`src/rtl/onehot_key_capture.sv`:
```
// Debounced one-hot key capture with a ready/valid handoff to an 8-to-3 encoder stage.
// Optional build macro PRIORITY_RESOLVE_EN: multi-hot patterns resolve to their lowest set bit.
//
// state    | meaning
// ---------+------------------------------------------------------------
// IDLE     | waiting for a stable non-zero pattern
// HOLD     | onehot/valid presented, waiting for ready
// WAIT_REL | code consumed or rejected, waiting for a stable all-zero release
module onehot_key_capture #(
  parameter int DEB_CYCLES = 16
) (
  input  logic       clk,
  input  logic       rst,
  input  logic [7:0] key_in,
  input  logic       ready,
  output logic [7:0] onehot,
  output logic       valid,
  output logic       err
);

  localparam int CNT_W = $clog2(DEB_CYCLES + 1);
  localparam logic [CNT_W-1:0] CNT_MAX = CNT_W'(DEB_CYCLES);

  typedef enum logic [1:0] {IDLE, HOLD, WAIT_REL} state_t;

  state_t           state_q, state_d;
  logic [7:0]       sync_meta, sync, sync_prev;
  logic [CNT_W-1:0] cnt_q;
  logic [7:0]       onehot_q, onehot_d;
  logic             valid_q, valid_d;
  logic             err_q, err_d;
  logic             stable, is_zero, is_onehot;

  always_ff @(posedge clk) begin
    if (rst) begin
      sync_meta <= 8'h00;
      sync      <= 8'h00;
      sync_prev <= 8'h00;
      cnt_q     <= '0;
    end else begin
      sync_meta <= key_in;
      sync      <= sync_meta;
      sync_prev <= sync;
      if (sync != sync_prev)
        cnt_q <= '0;
      else if (cnt_q != CNT_MAX)
        cnt_q <= cnt_q + CNT_W'(1);
    end
  end

  // A saturated count only counts as stable if sync did not just change;
  // otherwise a fresh edge would be accepted before the counter clears.
  assign stable    = (cnt_q == CNT_MAX) && (sync == sync_prev);
  assign is_zero   = (sync == 8'h00);
  assign is_onehot = !is_zero && ((sync & (sync - 8'd1)) == 8'h00);

`ifdef PRIORITY_RESOLVE_EN
  logic [7:0] lowest;
  assign lowest = sync & (~sync + 8'd1);
`endif

  always_ff @(posedge clk) begin
    if (rst) begin
      state_q  <= IDLE;
      onehot_q <= 8'h00;
      valid_q  <= 1'b0;
      err_q    <= 1'b0;
    end else begin
      state_q  <= state_d;
      onehot_q <= onehot_d;
      valid_q  <= valid_d;
      err_q    <= err_d;
    end
  end

  always_comb begin
    state_d  = state_q;
    onehot_d = onehot_q;
    valid_d  = valid_q;
    err_d    = 1'b0;
    case (state_q)
      IDLE: begin
        valid_d = 1'b0;
        if (stable && !is_zero) begin
          if (is_onehot) begin
            onehot_d = sync;
            valid_d  = 1'b1;
            state_d  = HOLD;
          end else begin
`ifdef PRIORITY_RESOLVE_EN
            onehot_d = lowest;
            valid_d  = 1'b1;
            state_d  = HOLD;
`else
            err_d    = 1'b1;
            state_d  = WAIT_REL;
`endif
          end
        end
      end
      HOLD: begin
        valid_d = 1'b1;
        if (ready) begin
          valid_d = 1'b0;
          state_d = WAIT_REL;
        end
      end
      WAIT_REL: begin
        valid_d = 1'b0;
        if (stable && is_zero)
          state_d = IDLE;
      end
      default: begin
        valid_d = 1'b0;
        state_d = IDLE;
      end
    endcase
  end

  assign onehot = onehot_q;
  assign valid  = valid_q;
  assign err    = err_q;

endmodule

```
`config.mk`:
```
export PLATFORM = asap7
export DESIGN_NAME = onehot_key_capture
export DESIGN_NICKNAME = d
export VERILOG_FILES = /design/src/rtl/onehot_key_capture.sv
export SDC_FILE = /design/constraint.sdc
export NUM_CORES = 1
export LEC_CHECK = 0
export ABC_CLOCK_PERIOD_IN_PS = 210
export BUFFER_PORTS_ARGS = -buffer_cell BUFx4_ASAP7_75t_R
export CAP_MARGIN = 15
export CELL_PAD_IN_SITES_DETAIL_PLACEMENT = 1
export CELL_PAD_IN_SITES_GLOBAL_PLACEMENT = 2
export CORE_MARGIN = 0.5
export CORE_UTILIZATION = 37
export CORNER = BC
export CTS_BUF_LIST = BUFx8_ASAP7_75t_R
export DETAILED_ROUTE_END_ITERATION = 10
export PLACE_DENSITY_LB_ADDON = 0.05
export REMOVE_ABC_BUFFERS = 1
export SYNTH_ARGS = -nofsm -noshare
export SYNTH_HDL_FRONTEND = slang
export SYNTH_SLANG_ARGS = --single-unit
export TNS_END_PERCENT = 50
```
`constraint.sdc`:
```
# times in ps, capacitances in fF
create_clock -name clk -period 210 [get_ports clk]
set_clock_uncertainty 15 [all_clocks]
set_input_delay 42 -clock clk [delete_from_list [all_inputs] [get_ports clk]]
set_output_delay 42 -clock clk [all_outputs]
set_load 0.5 [all_outputs]
```
==> impl_metrics.ini, run 1 <==
[synthesis]
synth_cell_types = 25
yosys_warnings = 1
ys_seq_area_share_pct = 50.6
syn_inst = 162
area_of_the_mapped_netlist_um2 = 23.6
synth_seq_cells = 41
avgSynthCellArea_um2 = 0.146

[timing]
final_hold_viol_count = 0
slew-limit-headroom_pct = 78.5
layout_worst_path_cycle_share_pct = 99.6
post-route-min-period_ps = 209
worst-slew-pin-transition_ps = 68.7
report.final.slew_viol_count = 0
number_of_setup_violations_in_the_final_report = 0
rsz_0062_raised_after_global_routing = true
final_critical_path_setup_slack_ps = 0.911
max_freq_mhz = 4780
setup_tns_after_final_layout_ps = 0

[setup_path]
cp_data_arrival_time_ps = 218
cp-start-kind = flop
timing.critical_path.slowest_cell_delay_ps = 50
timing.reg2reg.setup_slack_ps = 0.9
worst_ep_required_time_ps = 219
series_of_cell_instances_along_the_critical_path = XNOR2x2 -> AND4x1 -> NAND2x1 -> OR4x1 -> OA211x2 -> AOI211x1
critical_path.top_delay_family = simple AND/OR/NAND/NOR gates
timing.critical_path.slowest_stage_cell = DFFHQNx2
critical_path.endpoint_type = flop
critical_path_class = flop to flop
cp.buffers_inverters = 0
timing.critical_path.fanout_max = 5

[run_status]
outcome = finished clean

[global_routing]
via_count_of_the_first_global_routing_pass = 1510
overflow = 0
maximum_number_of_pins_on_one_net_before_global_route_repair = 20
track_usage_pct = 7.12
grt_first_pass_wirelength_um = 684

[clock_network]
clock_tree_from_tritoncts = built
worst_skew_pair.late_latency_ps = 36
cts-root-buf = BUFx8
cts.path.max_buffers = 2
cts_num_sinks = 41
cts_buffers = 5
ctsHtreeMaxLevel = 2
path_clk_slew_ps = 13

[route]
wl_um = 426
firstDrtPassIters = 2
m3WireLength_um = 197
avgRoutedWirePerCell_um = 1.62
viasPerCell = 5.63
wl_m2_um = 194
drt-initial-drc-count = 15
vias = 1481
ant_nets = 0
m4RoutedLength_um = 26
post-route-drc-count = 0

[floorplan]
top_level_ports = 21
fp.dieW_um = 8.99
area_of_the_die_um2 = 80.8
floorplan.core_area_um2 = 62.2
placement_rows = 29
initial_core_util_pct = 38.0
vertical_extent_of_the_die_um = 8.99

[cells_and_area]
n_antenna_cell = 0
syn2layout_area_growth_pct = 27.2
layout.cells.most_common_list = DFFHQNx1 (39), BUFx4 (20), BUFx3 (20), INVx1 (18), NOR2x1 (16)
most_common_library_cell_in_the_layout_ignoring_fill_and_taps = DFFHQNx1
finalNetCount = 215
final_core_utilization_pct = 48.3
post_route_cells_drive_above_1_share_pct = 44.4

[placement]
detailed_placement_hpwl_um = 315
port_buffers = 20
place_ws_ps = -16.2
finalWeightedCongestion = 0.515

[power]
power-per-cell-area_nw_per_um2 = 20800
vdd.ir_drop.worst_mv = 3.63
power.leakage_nw = 20.0

[run]
max_capacitance_violation_total = 0

[min_path]
worst_hold_path_type = input pin to flop
-- layout make-up --
type / instances / area (um2)
Clock inverter: 1 / 0.0583
Inverter: 18 / 0.787
Multi-Input combinational cell: 98 / 10.5
Tap cell: 58 / 1.69
Fill cell: 402 / 32.1
Clock buffer: 7 / 1.22
Sequential cell: 41 / 12.0
Timing Repair Buffer: 40 / 3.79
-- per-stage QoR --
step / instance area [um2] / power [mW] / hold slack, ps / instances
floorplan: 23.0 / 0.354 / 17.4 / 155
global placement: 28.1 / 0.376 / 18.2 / 249
detailed placement: 28.1 / 0.376 / 18.3 / 249
CTS: 29.6 / 0.625 / 7.35 / 258
global route: 30.0 / 0.639 / 6.59 / 263
finish: 30.0 / 0.625 / 7.23 / 263
-- worst paths after layout --
check | startpoint | to | depth (start not counted)
hold / removal | key_in[1] | sync_meta[1] | 2
hold reg to reg | sync_meta[5] | sync[5] | 1
setup / recovery | sync[3] | state_q[1] | 6
setup reg to reg | sync[3] | state_q[1] | 6
-- report_power, final --
part	leakage, nW	switching, mW	internal (mW)
Combinational	12.2	0.0295	0.0357
Clock	1.10	0.101	0.152
Sequential	6.78	0.00533	0.302
-- cells by family (layout without fill, tap and decap cells) --
| family | count (synthesis) | count (layout) | synth area share (%) |
|---|---|---|---|
| DFF | 41 | 41 | 50.6 |
| buffers and inverters | 25 | 66 | 5.99 |
| and+or+nand+nor | 57 | 58 | 22.1 |
| AOI/OAI and AO/OA | 28 | 29 | 13.9 |
| adders and majority gates | 1 | 1 | 0.556 |
| xor gates and xnor gates | 10 | 10 | 6.79 |
-- timing repair --
action	in CTS	in global routing
pin swaps	4	11
setup buffers	0	4
endpoints found under the setup margin	10	11
endpoints found under the hold margin	0	0
hold buffers	0	0
gates cloned	1	1
gates resized for setup	2	1
-- per-layer routing --
layer | GRT usage [%] | part of all wire (%)
M4 | 2.36 | 6.1
M2 | 17.2 | 46
M6 | 0 | 0
M3 | 13.1 | 46
M5 | 2.14 | 1.9
M7 | 0 | 0
-- state kept, by name, indices dropped and copies added (netlist names) --
signal and cells:
onehot 8, sync 8, sync_meta 8, sync_prev 8
cnt_q 5, state_q 2, err 1, valid 1
-- synthesized netlist by cell type --
cell type  number  area [um2]
AND2x2         11       0.962
AND3x1          6       0.525
AND4x1          5       0.510
AND4x2          2       0.233
AO21x1          5       0.437
AO22x1          8        1.05
AOI211x1        3       0.525
BUFx2           3       0.219
BUFx3           3       0.262
BUFx6f          1       0.146
DFFHQNx1       41        12.0
INVx1          18       0.787
MAJx2           1       0.131
NAND2x1         7       0.612
NAND2x2         1       0.146
NOR2x1         17        1.49
OA211x2         2       0.233
OA21x2          9       0.919
OAI21x1         1       0.117
OR2x2           2       0.175
OR3x1           4       0.350
OR4x1           1       0.102
OR4x2           1       0.117
XNOR2x2         8        1.28
XOR2x2          2       0.321
Power figures use the tool's default switching activity.
==> run 2, diff against run 1 <==
--- a/config.mk
+++ b/config.mk
@@ -16,7 +16,6 @@
 export CTS_BUF_LIST = BUFx8_ASAP7_75t_R
 export DETAILED_ROUTE_END_ITERATION = 10
 export PLACE_DENSITY_LB_ADDON = 0.05
-export REMOVE_ABC_BUFFERS = 1
 export SYNTH_ARGS = -nofsm -noshare
 export SYNTH_HDL_FRONTEND = slang
 export SYNTH_SLANG_ARGS = --single-unit
==> run 2 against run 1 <==
Compared with the run above: sequential power is essentially flat; critical path depth grew 1; largest power group unchanged; total power grew 0.85%; core utilization grew 0.47 points; highest routed layer unchanged; the run now ends with negative setup slack unresolved; critical path type unchanged; largest cell class unchanged; setup slack lost 3.4 ps.
==> impl_metrics.ini, run 2 (synthesized netlist as in run 1, its figures left out) <==
[floorplan]
area_of_the_die_um2 = 80.8
placement_rows = 29
initial_core_util_pct = 38.0
top_level_ports = 21
vertical_extent_of_the_die_um = 8.99
fp.dieW_um = 8.99
floorplan.core_area_um2 = 62.2

[power]
power-per-cell-area_nw_per_um2 = 20800
pnr_total_power_uw = 630
vdd.ir_drop.worst_mv = 4.85
power.leakage_nw = 20.3

[global_routing]
grt_first_pass_wirelength_um = 716
maximum_number_of_pins_on_one_net_before_global_route_repair = 20
track_usage_pct = 7.53
overflow = 0
via_count_of_the_first_global_routing_pass = 1567

[clock_network]
path_clk_slew_ps = 12
cts_buffers = 5
worst_skew_pair.late_latency_ps = 36
clock_tree_from_tritoncts = built
cts-root-buf = BUFx8
cts_num_sinks = 41
cts.path.max_buffers = 2
ctsHtreeMaxLevel = 2
hold_buffers = 0

[setup_path]
timing.critical_path.slowest_stage_cell = DFFHQNx1
worst_ep_required_time_ps = 224
critical_path.top_delay_family = compound AO/OA/AOI/OAI gates
critical_path_class = flop to flop
critical_path.endpoint_type = flop
cp-start-kind = flop
timing.critical_path.slowest_cell_delay_ps = 42
timing.critical_path.fanout_max = 7
cp_data_arrival_time_ps = 227
cp.buffers_inverters = 2
series_of_cell_instances_along_the_critical_path = BUFx3 -> BUFx6f -> MAJx2 -> AO21x1 -> OA211x2 -> NAND2x1 -> OA21x2

[cells_and_area]
finalNetCount = 218
syn2layout_area_growth_pct = 28.5
register_area_um2 = 12.0
post_route_cells_drive_above_1_share_pct = 43.8
final_core_utilization_pct = 48.8
area_of_the_multi_input_gates_um2 = 10.6
finalInstanceArea_um2 = 30.3
n_antenna_cell = 0
n_fill_cell = 406
most_common_library_cell_in_the_layout_ignoring_fill_and_taps = DFFHQNx1
layout.cells.most_common_list = DFFHQNx1 (41), BUFx3 (21), BUFx4 (20), INVx1 (18), NOR2x1 (17)

[run_status]
failed_checks = negative setup slack
outcome = complete, but fails checks

[route]
avgRoutedWirePerCell_um = 1.69
m3WireLength_um = 230
ant_nets = 0
viasPerCell = 5.79
post-route-drc-count = 0
vias = 1539
wl_um = 449
drt-initial-drc-count = 6
wl_m2_um = 186
m4RoutedLength_um = 21
firstDrtPassIters = 2

[timing]
report.final.slew_viol_count = 0
max_freq_mhz = 4710
hold-worst-slack_ps = 7.29
number_of_setup_violations_in_the_final_report = 5
final_critical_path_setup_slack_ps = -2.48
post-route-min-period_ps = 212
rsz_0062_raised_after_global_routing = true
layout_worst_path_cycle_share_pct = 101
final_hold_viol_count = 0
slew-limit-headroom_pct = 80.8
worst-slew-pin-transition_ps = 61.6

[synthesis]
synth_nets = 173

[placement]
finalWeightedCongestion = 0.522
detailed_placement_hpwl_um = 326
placedInstanceArea_um2 = 28.2
port_buffers = 20
place_ws_ps = -11.9

[run]
max_capacitance_violation_total = 0

[min_path]
worst_hold_path_type = input pin to flop
run 2: cell types whose count changed in the layout (fill, tap and decap cells not counted), sizes merged:
cell,previous run,this run
BUF,47,49
NOR2,17,18
run 2: layout make-up:
| cell class | instances | share of cell area, % |
|---|---|---|
| Timing Repair Buffer | 42 | 13.3 |
| Tap cell | 58 | 5.58 |
| Clock inverter | 1 | 0.192 |
| Multi-Input combinational cell | 99 | 34.9 |
| Sequential cell | 41 | 39.4 |
| Clock buffer | 7 | 4.04 |
| Inverter | 18 | 2.60 |
run 2: worst reg2reg max path, stage delays in order, from the launching register on:
cell and delay, ps:
DFFHQNx1 42, BUFx3 19, BUFx6f 12, MAJx2 18
AO21x1 16, OA211x2 39, NAND2x1 24, OA21x2 22
run 2: report_power, final:
group | switching [mW] | internal, mW
registers | 0.00499 | 0.302
clock network | 0.101 | 0.152
logic | 0.0321 | 0.0383
run 2: timing repair:
action,4_1_cts,5_1_grt
endpoints found under the setup margin,11,11
setup buffers,3,2
pin swaps,6,3
gates cloned,1,2
gates resized for setup,2,0
run 2: routing by layer:
layer | global-route usage (%) | share of wire, %
M2 | 15.9 | 41
M4 | 2.57 | 4.7
M7 | 0 | 0
M3 | 15.7 | 51
M6 | 0 | 0
M5 | 2.25 | 2.2
run 2: worst paths after layout:
kind | startpoint | to | slack, ps | cells after the start
max | sync[1] | onehot[2] | -2 | 7
min | key_in[1] | sync_meta[1] | 7 | 2
max reg2reg | sync[1] | onehot[2] | -2 | 7
min reg2reg | sync_meta[5] | sync[5] | 18 | 1
run 2: metrics by stage:
stage	setup TNS, ps	instances
detailed placement	-104	250
floorplan	-36.4	162
global placement	-56.4	250
global route	-39.3	266
CTS	-0.693	262
finish	-11.0	266
==> run 3, diff against run 2 <==
--- a/config.mk
+++ b/config.mk
@@ -16,6 +16,7 @@
 export CTS_BUF_LIST = BUFx8_ASAP7_75t_R
 export DETAILED_ROUTE_END_ITERATION = 10
 export PLACE_DENSITY_LB_ADDON = 0.05
+export SETUP_SLACK_MARGIN = 2.0
 export SYNTH_ARGS = -nofsm -noshare
 export SYNTH_HDL_FRONTEND = slang
 export SYNTH_SLANG_ARGS = --single-unit
==> run 3 against run 2 <==
Compared with the run above: the run still ends with negative setup slack unresolved; sequential share of layout area hardly changed; global-route usage about the same; via count shrank 0.84%; critical path type unchanged; hold slack about the same; critical path depth unchanged; combinational power barely moved; clock power about the same; sequential power about the same; setup slack better by 0.57 ps.
==> impl_metrics.ini, run 3 (synthesized netlist as in run 1, its figures left out) <==
[setup_path]
timing.reg2reg.setup_slack_ps = -2
timing.critical_path.slowest_stage_cell = DFFHQNx1
critical_path.endpoint_type = flop
timing.rr.start = sync[1]
critical_path_class = flop to flop
cp_data_arrival_time_ps = 226
series_of_cell_instances_along_the_critical_path = BUFx3 -> BUFx6f -> MAJx2 -> AO21x1 -> OA211x2 -> NAND2x1 -> OA21x2
timing.critical_path.slowest_cell_delay_ps = 42
r2r-end = onehot[2]
reg2reg_depth = 7
timing.critical_path.fanout_max = 7
worst_setup_path_startpoint = sync[1]
worst_ep_required_time_ps = 224
cp-start-kind = flop

[run_status]
failed_checks = negative setup slack
outcome = complete, but fails checks

[timing]
report.final.slew_viol_count = 0
final_critical_path_setup_slack_ps = -1.91
slew-limit-headroom_pct = 80.8
hold-worst-slack_ps = 7.28
post-route-min-period_ps = 212
rsz_0062_raised_after_global_routing = true
layout_worst_path_cycle_share_pct = 101
final_hold_viol_count = 0
number_of_setup_violations_in_the_final_report = 5
worst-slew-pin-transition_ps = 61.3
max_freq_mhz = 4720

[floorplan]
fp.dieW_um = 8.99
initial_core_util_pct = 38.0
area_of_the_die_um2 = 80.8
placement_rows = 29
floorplan.core_area_um2 = 62.2
top_level_ports = 21
vertical_extent_of_the_die_um = 8.99

[route]
routed.top_layer = M5
post-route-drc-count = 0
viasPerCell = 5.74
avgRoutedWirePerCell_um = 1.69
m3WireLength_um = 231
vias = 1526
wl_um = 450
wl_m2_um = 186
drt-initial-drc-count = 7
firstDrtPassIters = 2
m4RoutedLength_um = 20
ant_nets = 0

[placement]
port_buffers = 20
detailed_placement_hpwl_um = 326
finalWeightedCongestion = 0.522
place_ws_ps = -11.9

[global_routing]
grt_first_pass_wirelength_um = 718
via_count_of_the_first_global_routing_pass = 1561
overflow = 0
maximum_number_of_pins_on_one_net_before_global_route_repair = 20
track_usage_pct = 7.55

[clock_network]
path_clk_slew_ps = 12
clock_tree_from_tritoncts = built
hold_buffers = 0
cts.path.max_buffers = 2
worst_skew_pair.late_latency_ps = 36
cts_num_sinks = 41
ctsHtreeMaxLevel = 2
cts_buffers = 5
cts-root-buf = BUFx8

[cells_and_area]
syn2layout_area_growth_pct = 28.5
finalNetCount = 218
most_common_library_cell_in_the_layout_ignoring_fill_and_taps = DFFHQNx1
post_route_cells_drive_above_1_share_pct = 44.2
n_antenna_cell = 0
layout.cells.most_common_list = DFFHQNx1 (41), BUFx3 (21), BUFx4 (20), INVx1 (18), NOR2x1 (17)

[min_path]
whs_path_depth = 2
worstHoldStart = key_in[1]
worst_hold_end = sync_meta[1]
worst_hold_path_type = input pin to flop

[power]
vdd.ir_drop.worst_mv = 4.85
power-per-cell-area_nw_per_um2 = 20800
power.leakage_nw = 20.4
pnr_total_power_uw = 630

[synthesis]
synth_nets = 173

[run]
max_capacitance_violation_total = 0
-- run 3: cell type report --
class,instances,area (um2)
Inverter,18,0.787
Clock buffer,7,1.22
Sequential cell,41,12.0
Multi-Input combinational cell,99,10.6
Clock inverter,1,0.0583
Tap cell,58,1.69
Fill cell,405,31.8
Timing Repair Buffer,42,4.02
-- run 3: worst max path at each step --
stage	depth (start not counted)	end	slack [ps]
finish	7	onehot[2]	-2
global route	7	onehot[2]	-6
CTS	6	valid	-0.4
detailed placement	6	onehot[1]	-12
global placement	6	onehot[3]	-7
floorplan	7	onehot[1]	-5
-- run 3: repair_timing --
item / 4_1_cts / 5_1_grt
pin swaps: 7 / 3
resized for setup: 2 / 1
endpoints found under the setup margin: 11 / 11
hold endpoints to repair: 0 / 0
gates cloned: 1 / 2
setup buffers: 3 / 2
-- run 3: critical path, delay by kind of cell, from the launching register on --
| kind | cells | cell delay (ps) |
|---|---|---|
| and+or+nand+nor | 1 | 22 |
| AOI/OAI and AO/OA | 3 | 76 |
| buffers and inverters | 2 | 30 |
| DFF | 1 | 42 |
| adders and majority gates | 1 | 17 |
-- run 3: metal layers --
layer / GRT usage [%] / vias to the layer above
M7: 0 / -
M1: - / 625
M4: 2.57 / 16
M3: 15.6 / 47
M5: 2.25 / 0
M6: 0 / 0
M2: 16.1 / 838
-- run 3: metrics by stage --
step / std cells / setup TNS, ps / area [um2] / utilization (%)
finish: 266 / -8.19 / 30.3 / 48.8
global route: 266 / -39.7 / 30.3 / 48.8
CTS: 262 / -0.661 / 30.0 / 48.2
detailed placement: 250 / -104 / 28.2 / 45.4
global placement: 250 / -56.4 / 28.2 / 45.4
floorplan: 162 / -36.4 / 23.6 / -
-- run 3: report_power, final --
group	leakage, nW	switching, mW	total [mW]	internal (mW)
logic	12.6	0.0321	0.0704	0.0383
registers	6.69	0.00499	0.307	0.302
clock network	1.10	0.101	0.253	0.152
